`src/rtl/mem_arb_rr_n.sv`:
```
// mem_arb_rr_n: N-way arbiter that multiplexes NREQ memory requesters onto
// a single memory master port. It supports round-robin or fixed-priority
// selection. A requester that drops its request before completion is
// released. An optional watchdog forces release of a grant that never
// completes and reports it with a one-cycle error pulse.
module mem_arb_rr_n #(
    parameter int NREQ    = 4,
    parameter int AW      = 64,
    parameter int DW      = 64,
    parameter int MODE    = 0,
    parameter int TIMEOUT = 0,
    parameter int IW      = $clog2(NREQ)
) (
    input  logic                 clk,
    input  logic                 reset,
    input  logic [NREQ*AW-1:0]   addr_a,
    input  logic [NREQ*DW-1:0]   dout_a,
    output logic [NREQ*DW-1:0]   din_a,
    input  logic [NREQ-1:0]      req_a,
    input  logic [NREQ-1:0]      wr_a,
    output logic [NREQ-1:0]      rdy_a,
    output logic [AW-1:0]        addr_m,
    output logic [DW-1:0]        dout_m,
    input  logic [DW-1:0]        din_m,
    output logic                 req_m,
    output logic                 wr_m,
    input  logic                 rdy_m,
    output logic [IW-1:0]        gnt_idx,
    output logic                 busy,
    output logic                 timeout_err
);

    // The watchdog counter needs at least one bit, even when it is disabled.
    localparam int             WCW      = (TIMEOUT > 1) ? $clog2(TIMEOUT) : 1;
    localparam logic [WCW-1:0] WLIM     = WCW'((TIMEOUT > 0) ? TIMEOUT - 1 : 0);
    localparam logic [IW-1:0]  LAST_RST = IW'(NREQ - 1);

    typedef enum logic {
        IDLE  = 1'b0,
        GRANT = 1'b1
    } state_t;

    state_t         state_reg;
    logic [IW-1:0]  cur_reg;
    logic [IW-1:0]  last_reg;
    logic [WCW-1:0] wcnt_reg;
    logic           timeout_err_reg;

    logic [AW-1:0]  addr_arr [NREQ];
    logic [DW-1:0]  dout_arr [NREQ];
    logic [IW-1:0]  win_idx;
    logic           any_req;
    logic           sel_req;
    logic           sel_wr;
    logic           in_grant;
    int             rr_pos;

    // Unpack the requester buses, broadcast the read data and steer completions.
    generate
        for (genvar gi = 0; gi < NREQ; gi++) begin : g_slice
            assign addr_arr[gi]           = addr_a[gi*AW +: AW];
            assign dout_arr[gi]           = dout_a[gi*DW +: DW];
            assign din_a[gi*DW +: DW]     = din_m;
            assign rdy_a[gi]              = in_grant && (cur_reg == IW'(gi)) && rdy_m;
        end
    endgenerate

    assign any_req  = |req_a;
    assign in_grant = (state_reg == GRANT);
    assign sel_req  = req_a[cur_reg];
    assign sel_wr   = wr_a[cur_reg];

    assign req_m       = in_grant & sel_req;
    assign wr_m        = in_grant & sel_wr;
    assign addr_m      = addr_arr[cur_reg];
    assign dout_m      = dout_arr[cur_reg];
    assign gnt_idx     = cur_reg;
    assign busy        = in_grant;
    assign timeout_err = timeout_err_reg;

    // Pick the winner among the current requests.
    // The loops scan from the far end so the earliest candidate is assigned last and wins.
    always_comb begin
        win_idx = '0;
        rr_pos  = 0;
        if (MODE == 1) begin
            for (int k = NREQ - 1; k >= 0; k--) begin
                if (req_a[IW'(k)]) win_idx = IW'(k);
            end
        end else begin
            for (int k = NREQ; k >= 1; k--) begin
                rr_pos = (int'(last_reg) + k) % NREQ;
                if (req_a[IW'(rr_pos)]) win_idx = IW'(rr_pos);
            end
        end
    end

    // Arbitration FSM: issue a grant from IDLE and release it on completion, withdrawal or watchdog expiry.
    always_ff @(posedge clk) begin
        if (reset) begin
            state_reg       <= IDLE;
            cur_reg         <= '0;
            last_reg        <= LAST_RST;
            wcnt_reg        <= '0;
            timeout_err_reg <= 1'b0;
        end else begin
            timeout_err_reg <= 1'b0;
            case (state_reg)
                IDLE: begin
                    if (any_req) begin
                        cur_reg   <= win_idx;
                        wcnt_reg  <= '0;
                        state_reg <= GRANT;
                    end
                end
                GRANT: begin
                    if (rdy_m || !sel_req) begin
                        last_reg  <= cur_reg;
                        state_reg <= IDLE;
                    end else if ((TIMEOUT != 0) && (wcnt_reg == WLIM)) begin
                        last_reg        <= cur_reg;
                        state_reg       <= IDLE;
                        timeout_err_reg <= 1'b1;
                    end else if (wcnt_reg != WLIM) begin
                        wcnt_reg <= wcnt_reg + 1'b1;
                    end
                end
                default: state_reg <= IDLE;
            endcase
        end
    end

endmodule

```
`config.mk`:
```
export PLATFORM = asap7
export DESIGN_NAME = mem_arb_rr_n
export DESIGN_NICKNAME = d
export VERILOG_FILES = /design/src/rtl/mem_arb_rr_n.sv
export SDC_FILE = /design/constraint.sdc
export NUM_CORES = 1
export LEC_CHECK = 0
export BUFFER_PORTS_ARGS = -buffer_cell BUFx2_ASAP7_75t_R
export CAP_MARGIN = 20
export CELL_PAD_IN_SITES_DETAIL_PLACEMENT = 1
export CELL_PAD_IN_SITES_GLOBAL_PLACEMENT = 1
export CORE_AREA = 1 1 32.6 32.8
export CORNER = BC
export CTS_CLUSTER_SIZE = 24
export DETAILED_ROUTE_END_ITERATION = 8
export DIE_AREA = 0 0 33.6 33.8
export MAX_ROUTING_LAYER = M5
export PLACE_DENSITY = 0.53
export SLEW_MARGIN = 20
export SYNTH_ARGS = -nofsm -noshare
export SYNTH_HDL_FRONTEND = slang
export SYNTH_SLANG_ARGS = --single-unit
```
`constraint.sdc`:
```
# times in ps, capacitances in fF
create_clock -name clk -period 190 [get_ports clk]
set_input_delay 28.5 -clock clk [delete_from_list [all_inputs] [get_ports clk]]
set_output_delay 28.5 -clock clk [all_outputs]
set_load 1 [all_outputs]
```
==> results of run 1 <==
placed cells by master, fill, tap and decap left out, types with 2 or more instances in the layout:
cell and count:
AND2x2 240, DFFHQNx1 3, DFFHQNx3 2, OR2x2 131
BUFx6f 51, AO21x2 8, BUFx4 3, OR4x1 2
AO32x1 3, BUFx3 94, BUFx4f 10, NAND2x1 3
AND2x4 27, OA21x2 130, INVx1 10, INVx5 2
BUFx2 577, BUFx8 3, AO21x1 258, BUFx12f 32
AND4x1 3, NOR2x1 2
metrics by stage:
step                      worst slack [ps]  area, um2
after floorplan                       9.37        101
after global placement               -42.9        141
after detailed placement             -43.3        141
after CTS                            -64.3        151
after global routing                 -73.7        154
final                                -66.4        154
critical path: cells and delay by family (launching register included):
family / cells / cell delay, ps
buffers and inverters: 6 / 85
flip-flops: 1 / 50
AO/OA/AOI/OAI: 2 / 33
AND/OR/NAND/NOR: 1 / 16
cells by family after synthesis:
| logic type | Yosys count | synth area share |
|---|---|---|
| and+or+nand+nor | 409 | 0.356 |
| AOI/OAI and AO/OA | 404 | 0.374 |
| buffers and inverters | 356 | 0.255 |
| DFF | 5 | 0.0145 |
| other | 1 | 0.000434 |
routing by layer:
layer	up-vias	wire [um]	track usage
M1	4448	-	-
M2	5852	2530	0.140
M3	920	2800	0.123
M4	764	913	0.0374
M5	0	773	0.0423
M6	0	0	-
M7	-	0	-
power groups by stage:
| stage | clock [mW] | sequential (mW) | combinational [mW] |
|---|---|---|---|
| global placement | 0 | 0.0621 | 2.01 |
| detailed placement | 0 | 0.0624 | 2.01 |
| floorplan | 0 | 0.0544 | 1.33 |
| global route | 0.101 | 0.0585 | 2.42 |
| finish | 0.0976 | 0.0579 | 2.30 |
| CTS | 0.0982 | 0.0575 | 2.28 |
final timing paths:
kind,endpoint,start,cells past startpoint
min,last_reg[1]$_SDFFE_PP1P_,reset,2
max reg2reg,last_reg[0]$_SDFFE_PP1P_,gnt_idx[0]$_SDFFE_PP0P_,8
min reg2reg,busy$_SDFF_PP0_,busy$_SDFF_PP0_,1
max,addr_m[18],gnt_idx[0]$_SDFFE_PP0P_,9
cell type report:
| type | instances | share of cell area |
|---|---|---|
| multi-input cells | 813 | 0.488 |
| tie cells | 1 | 0.000284 |
| inverters | 12 | 0.00416 |
| well taps | 293 | 0.0555 |
| repair buffers | 766 | 0.438 |
| flip-flops and latches | 5 | 0.00984 |
| clock buffers | 4 | 0.00388 |
timing repair:
action,4_1_cts,5_1_grt
hold buffers,0,0
setup endpoints to repair,138,139
gates resized for setup,181,61
gates cloned,17,7
pin swaps,21,8
setup buffers,9,1
==> impl_metrics.csv, run 1 <==
group,metric,value,unit
pwr,total_power,2.46,mW
global_routing,gr-usage-all-layers,0.0898,
logic_synthesis,syn-num-nets,1762,
pwr,seqPwrFrac,0.024,
worst_setup_path,cp_max_fo,7,
worst_setup_path,endpoint_kind,"output pin",
sta,slew_headroom,0.837,
clock_network,clock_latency,31,ps
cells_and_area,syn2layout_area_growth,53.0,%
logic_synthesis,ys_seq_area_frac,0.0145,
worst_setup_path,crit_slowest_cell,"DFFHQNx3",
detailed_routing,drt_iter0_drc,136,
worst_setup_path,cpPeakStageDelay,50,ps
die,initial_core_util,0.101,
sta,hold_violations,0,
cells_and_area,layout.nets,2189,
pwr,vdd_drop_max,0.00259,V
sta,finalCritPeriodShare,1.35,
die,io_pins,981,
worst_setup_path,cp_cell_sequence,"BUFx6f, INVx5, BUFx12f, BUFx12f, BUFx12f, AO21x1, OR2x2, OA21x2, BUFx3",
global_routing,grt_start_max_net_pins,32,
detailed_routing,route.detailed.drc,0,
detailed_routing,post_drt_wl_per_cell,3.70,um
pwr,p_switching,0.890,mW
clock_network,cts.sinks,5,
worst_setup_path,crit_path_start_kind,"flip-flop",
cells_and_area,regArea,1.52,um2
sta,grt_setup_unrepaired,"yes",
logic_synthesis,yosys.area.top_type_share,0.248,
sta,tightest_slew,52.1,ps
cells_and_area,n_fill_cell,4960,
worst_setup_path,crit_required,162,ps
clock_network,clock_tree.root_cell,"BUFx8",
logic_synthesis,async_reset_ff_frac,0,
sta,fin_hold_ws,15.7,ps
pwr,p_clk_frac,0.040,
worst_setup_path,ff2ff_setup_slack,-12,ps
die,fp.dieH,33.8,um
job,drv_cap,0,
sta,period_needed,256,ps
global_routing,grt_pass1_vias,11800,
detailed_routing,num_vias,12000,
placed_design,gp_congestion,0.647,
sta,final_max_slew_viol_count,0,
detailed_routing,dr.pass1.iters,4,
sta,skew,0.580,ps
outcome,outcome,"finished, violations left",
clock_network,clkTransAtPathRegs,7,ps
worst_setup_path,cp.arrival,228,ps
cells_and_area,drive_above_1_share,0.820,
pwr,power.density,16000,nW/um2
min_path,hold_path.class,"input pin to flip-flop",
cells_and_area,antenna_cells,0,
logic_synthesis,yosys-top-cells-count,"BUFx2, AND2x2, AO21x1",
logic_synthesis,yosys_warnings,1,
sta,fin_ws,-66.4,ps
logic_synthesis,synthesis.area,101,um2
pwr,intPower,1.57,mW
detailed_routing,vias_per_cell,6.33,
cells_and_area,multi_input_area,75.2,um2
pwr,comb_power_share,0.937,
logic_synthesis,ys.flop_type,"DFFHQNx1",
die,num_rows,117,
placed_design,dpl.hpwl,6.06,mm
sta,fmax,3.90,GHz
placed_design,io_buffers,659,
logic_synthesis,synth_top_area_cell,"BUFx2",
clock_network,cts_buffers,3,
cells_and_area,fin_util,0.155,
pwr,p_sw_frac,0.362,
global_routing,grt_pass1_wl,9.09,mm
clock_network,cts_tree,"built",
sta,setup_violations,138,
logic_synthesis,synth_seq_cells,5,
logic_synthesis,synthCells,1175,
logic_synthesis,postSynthAreaPerCell,0.0857,um2
worst_setup_path,path_class,"flip-flop to output pin",
logic_synthesis,post-synth-top-count-cell,"BUFx2",
pwr,p_leak,122,nW
placed_design,dpl.cell_count,1856,
detailed_routing,wirelength,7.01,mm
die,core,996,um2
sta,fin_setup_tns,-7521,ps
clock_network,cts_max_path_buffers,2,
global_routing,overflow,0,
logic_synthesis,synth_cell_types,21,
worst_setup_path,cpMostUsedCell,"BUFx12f",
cells_and_area,fin_cells,1894,
logic_synthesis,synthTopCellsByArea,"BUFx2, AND2x2, AO21x1, OA21x2, OR2x2",
detailed_routing,ant_nets,0,
outcome,violations,"negative setup slack",
clock_network,htree_levels,1,
die,dieArea,1140,um2
die,die_w,33.6,um
(Power assumes the default switching activity.)
==> inputs of run 2 (changes only) <==
--- a/config.mk
+++ b/config.mk
@@ -16,6 +16,7 @@
 export DIE_AREA = 0 0 33.6 33.8
 export MAX_ROUTING_LAYER = M5
 export PLACE_DENSITY = 0.53
+export SETUP_SLACK_MARGIN = 15.0
 export SLEW_MARGIN = 20
 export SYNTH_ARGS = -nofsm -noshare
 export SYNTH_HDL_FRONTEND = slang
==> impl_metrics.csv, run 2 (same netlist as run 1, synthesis figures left out) <==
group,metric,value,unit
worst_setup_path,crit_path_start_kind,"flip-flop",
die,io_pins,981,
detailed_routing,vias_per_cell,6.21,
sta,tightest_slew,59.9,ps
cells_and_area,antenna_cells,0,
global_routing,grt_pass1_vias,11600,
worst_setup_path,cpPeakStageDelay,55,ps
die,num_rows,117,
pwr,p_clk_frac,0.055,
cells_and_area,design_area,151,um2
worst_setup_path,cp_cell_sequence,"BUFx6f, BUFx6f, AND2x2, AO21x1, OR2x2, OA21x2, BUFx3",
cells_and_area,mostFrequentLayoutCell,"BUFx2",
cells_and_area,drive_above_1_share,0.815,
worst_setup_path,endpoint_kind,"output pin",
clock_network,cts_buffers,3,
worst_setup_path,crit_required,162,ps
cells_and_area,final_cell_mix,"BUFx2, AO21x1, AND2x2",
min_path,hold_path.class,"input pin to flip-flop",
pwr,p_leak,118,nW
placed_design,io_buffers,659,
cells_and_area,layout.nets,2176,
die,dieArea,1140,um2
pwr,total_power,2.38,mW
worst_setup_path,cp.arrival,229,ps
detailed_routing,wirelength,6.71,mm
sta,slew_headroom,0.813,
pwr,intPower,1.51,mW
pwr,seqPwrFrac,0.025,
sta,skew,0.675,ps
sta,hold_violations,0,
detailed_routing,post_drt_wl_per_cell,3.56,um
pwr,p_switching,0.866,mW
detailed_routing,drt_iter0_drc,128,
clock_network,clock_tree.root_cell,"BUFx8",
worst_setup_path,critPathBufInv,3,
detailed_routing,num_vias,11700,
global_routing,gr-usage-all-layers,0.0843,
outcome,violations,"negative setup slack",
worst_setup_path,path_class,"flip-flop to output pin",
worst_setup_path,crit_family,"flip-flops",
sta,period_needed,258,ps
sta,grt_setup_unrepaired,"yes",
cells_and_area,syn2layout_area_growth,50.2,%
clock_network,cts_tree,"built",
detailed_routing,dr.pass1.iters,4,
worst_setup_path,cp_max_fo,25,
sta,final_max_slew_viol_count,0,
cells_and_area,fin_util,0.152,
placed_design,placedInstanceArea,140,um2
outcome,outcome,"finished, violations left",
die,die_w,33.6,um
sta,fin_ws,-67.6,ps
sta,setup_violations,139,
detailed_routing,ant_nets,0,
placed_design,dpl.hpwl,5.86,mm
clock_network,cts_max_path_buffers,2,
clock_network,clkTransAtPathRegs,8,ps
sta,finalCritPeriodShare,1.36,
clock_network,htree_levels,1,
global_routing,grt_pass1_wl,8.60,mm
sta,fmax,3.88,GHz
die,initial_core_util,0.101,
worst_setup_path,cpMostUsedCell,"BUFx6f",
global_routing,grt_start_max_net_pins,35,
pwr,comb_power_share,0.920,
pwr,p_sw_frac,0.364,
die,fp.dieH,33.8,um
clock_network,clock_latency,32,ps
detailed_routing,route.detailed.drc,0,
global_routing,overflow,0,
sta,fin_setup_tns,-7931,ps
pwr,vdd_drop_max,0.00311,V
die,core,996,um2
placed_design,gp_congestion,0.620,
worst_setup_path,crit_slowest_cell,"DFFHQNx3",
clock_network,hold_buffers,0,
clock_network,cts.sinks,5,
pwr,power.density,15700,nW/um2
job,drv_cap,0,
[run 2: cell count changes in the layout (fill, tap and decap cells not counted), sizes merged]
cell | before | now
BUF | 770 | 757
[run 2: stage by stage]
stage,hold WS (ps),setup WS [ps],cells
global placement,48.6,-34.0,1851
CTS,14.4,-64.8,1858
floorplan,30.5,11.0,1175
global route,14.9,-73.8,1881
detailed placement,48.9,-32.3,1851
finish,15.2,-67.6,1881
[run 2: cell type report]
class	instances	area, um2
flip-flops and latches	5	1.52
multi-input cells	813	75.8
fillers	4882	845
inverters	12	0.642
well taps	293	8.54
tie cells	1	0.0437
repair buffers	753	64.0
clock buffers	4	0.758
[run 2: layer usage]
layer | up-vias | GRT usage | wire length [um] | share of wire
M7 | - | - | 0 | 0
M6 | 0 | - | 0 | 0
M5 | 0 | 0.0358 | 677 | 0.10
M4 | 748 | 0.0427 | 957 | 0.14
M3 | 850 | 0.114 | 2660 | 0.40
M2 | 5667 | 0.130 | 2410 | 0.36
M1 | 4422 | - | - | -
[run 2: final timing paths]
check	endpoint	start	slack, ps	cells past startpoint
worst max-delay path	addr_m[15]	gnt_idx[0]$_SDFFE_PP0P_	-68	7
worst min register to register	busy$_SDFF_PP0_	busy$_SDFF_PP0_	55	1
worst max register to register	last_reg[1]$_SDFFE_PP1P_	gnt_idx[0]$_SDFFE_PP0P_	-20	8
worst min-delay path	last_reg[0]$_SDFFE_PP1P_	reset	15	2
[run 2: worst reg2reg max path: stages (launching register included)]
cell	delay (ps)
DFFHQNx3	53
BUFx6f	20
INVx6	11
BUFx12f	15
BUFx6f	24
AO21x1	18
AO221x2	31
OR2x2	20
AO21x1	15
[run 2: power groups by stage]
stage                     registers (mW)  logic (mW)  clock network [mW]
final                             0.0596        2.19               0.131
after global routing              0.0609        2.31               0.134
after CTS                         0.0591        2.07               0.132
after detailed placement          0.0599        2.01                   0
after global placement            0.0599        2.02                   0
after floorplan                   0.0544        1.34                   0
[run 2: what timing repair did]
action                     CTS  global route
gates resized for setup     37           122
cloned                       2            14
hold endpoints to repair     0             0
setup buffers                1             9
setup endpoints to repair  139           139
pin swaps                   14            27
==> inputs of run 3 (changes only) <==
==> constraint.sdc (replaced) <==
# times in ps, capacitances in fF
create_clock -name clk -period 190 [get_ports clk]
set_input_delay 28.5 -clock clk [delete_from_list [all_inputs] [get_ports clk]]
set_output_delay 28.5 -clock clk [all_outputs]
set_load 0.5 [all_outputs]
==> impl_metrics.csv, run 3 (same netlist as run 1, synthesis figures left out) <==
group,metric,value,unit
outcome,outcome,"finished, violations left",
outcome,violations,"negative setup slack",
job,drv_cap,0,
clock_network,cts_buffers,3,
pwr,p_sw_frac,0.351,
sta,setup_violations,139,
sta,fmax,3.87,GHz
clock_network,cts_max_path_buffers,2,
clock_network,clock_tree.root_cell,"BUFx8",
sta,hold_violations,0,
die,initial_core_util,0.101,
clock_network,clkTransAtPathRegs,8,ps
detailed_routing,num_vias,11800,
clock_network,clock_latency,33,ps
clock_network,cts_tree,"built",
die,core,996,um2
cells_and_area,drive_above_1_share,0.815,
placed_design,dpl.cell_count,1854,
cells_and_area,n_fill_cell,4866,
sta,finalCritPeriodShare,1.36,
sta,tightest_slew,54.3,ps
sta,fin_ws,-68.7,ps
pwr,intPower,1.55,mW
sta,slew_headroom,0.830,
sta,grt_setup_unrepaired,"yes",
die,num_rows,117,
detailed_routing,route.detailed.drc,0,
detailed_routing,post_drt_wl_per_cell,3.59,um
die,fp.dieH,33.8,um
die,io_pins,981,
sta,period_needed,259,ps
pwr,p_leak,120,nW
detailed_routing,ant_nets,0,
placed_design,post-place-ws,-42.1,ps
pwr,seqPwrFrac,0.024,
detailed_routing,wirelength,6.76,mm
pwr,power.density,15700,nW/um2
detailed_routing,drt_iter0_drc,188,
min_path,hold_path.class,"input pin to flip-flop",
worst_setup_path,cp_max_fo,8,
cells_and_area,layout.nets,2181,
worst_setup_path,crit_path_start_kind,"flip-flop",
die,dieArea,1140,um2
die,die_w,33.6,um
clock_network,hold_buffers,0,
global_routing,overflow,0,
global_routing,gr-usage-all-layers,0.0852,
cells_and_area,syn2layout_area_growth,51.0,%
worst_setup_path,endpoint_kind,"output pin",
pwr,p_switching,0.838,mW
detailed_routing,vias_per_cell,6.28,
clock_network,htree_levels,1,
global_routing,grt_start_max_net_pins,34,
worst_setup_path,path_class,"flip-flop to output pin",
pwr,vdd_drop_max,0.00287,V
placed_design,dpl.hpwl,5.88,mm
placed_design,gp_congestion,0.661,
cells_and_area,mostFrequentLayoutCell,"BUFx2",
global_routing,grt_pass1_wl,8.62,mm
cells_and_area,fin_util,0.153,
sta,final_max_slew_viol_count,0,
placed_design,io_buffers,659,
global_routing,grt_pass1_vias,11500,
clock_network,cts.sinks,5,
pwr,comb_power_share,0.921,
pwr,p_clk_frac,0.055,
detailed_routing,dr.pass1.iters,4,
worst_setup_path,cp.arrival,230,ps
worst_setup_path,crit_required,162,ps
sta,skew,1.18,ps
cells_and_area,final_cell_mix,"BUFx2, AO21x1, AND2x2",
cells_and_area,fin_cells,1886,
cells_and_area,antenna_cells,0,
run 3: cell count changes in the layout (fill, tap and decap cells not counted), sizes merged:
| cell | before | now |
|---|---|---|
| BUF | 757 | 762 |
run 3: through the flow:
| stage | setup TNS (ps) | hold slack [ps] | area, um2 | power (mW) |
|---|---|---|---|---|
| after floorplan | 0 | 30.5 | 101 | 1.33 |
| after global placement | -3089 | 49.9 | 141 | 2.03 |
| after detailed placement | -3150 | 49.6 | 141 | 2.03 |
| after CTS | -8129 | 12.9 | 143 | 2.21 |
| after global routing | -8988 | 14.6 | 152 | 2.51 |
| final | -7900 | 14.9 | 152 | 2.38 |
run 3: per-layer routing:
layer	up-vias	global-route usage	wire, um
M1	4432	-	-
M2	5761	0.138	2550
M3	898	0.111	2600
M4	756	0.0379	892
M5	0	0.0392	714
M6	0	-	0
M7	-	-	0
run 3: area by class of cell:
| class | instances | area [um2] | area share |
|---|---|---|---|
| tie cells | 1 | 0.0437 | 0.000288 |
| multi-input cells | 813 | 74.8 | 0.492 |
| flip-flops and latches | 5 | 1.52 | 0.00997 |
| inverters | 12 | 0.656 | 0.00431 |
| repair buffers | 758 | 65.7 | 0.432 |
| well taps | 293 | 8.54 | 0.0562 |
| clock buffers | 4 | 0.758 | 0.00499 |
run 3: power by group through the flow:
stage | logic, mW | clock network, mW | registers [mW]
finish | 2.20 | 0.132 | 0.0572
CTS | 2.01 | 0.136 | 0.0576
global route | 2.31 | 0.138 | 0.0581
detailed placement | 1.97 | 0 | 0.0580
global placement | 1.98 | 0 | 0.0577
floorplan | 1.27 | 0 | 0.0544
run 3: timing repair:
item | 4_1_cts | 5_1_grt
setup buffers | 0 | 13
endpoints found under the setup margin | 139 | 139
gates resized for setup | 28 | 145
pin swaps | 1 | 19
cloned | 2 | 13
run 3: path summary, 6_finish.rpt:
| kind | from | to | slack (ps) | cells past startpoint |
|---|---|---|---|---|
| worst max register to register | gnt_idx[0]$_SDFFE_PP0P_ | last_reg[0]$_SDFFE_PP1P_ | -22 | 8 |
| worst min-delay path | reset | last_reg[1]$_SDFFE_PP1P_ | 15 | 2 |
| worst max-delay path | gnt_idx[0]$_SDFFE_PP0P_ | dout_m[3] | -69 | 9 |
| worst min register to register | last_reg[0]$_SDFFE_PP1P_ | last_reg[0]$_SDFFE_PP1P_ | 56 | 2 |
run 3: critical path: stages, from the launching register on:
cell,delay (ps)
DFFHQNx3,52
BUFx12f,19
BUFx12f,16
BUFx3,18
BUFx12f,13
AND2x2,15
AO21x1,15
OR2x2,16
OA21x2,13
BUFx2,14
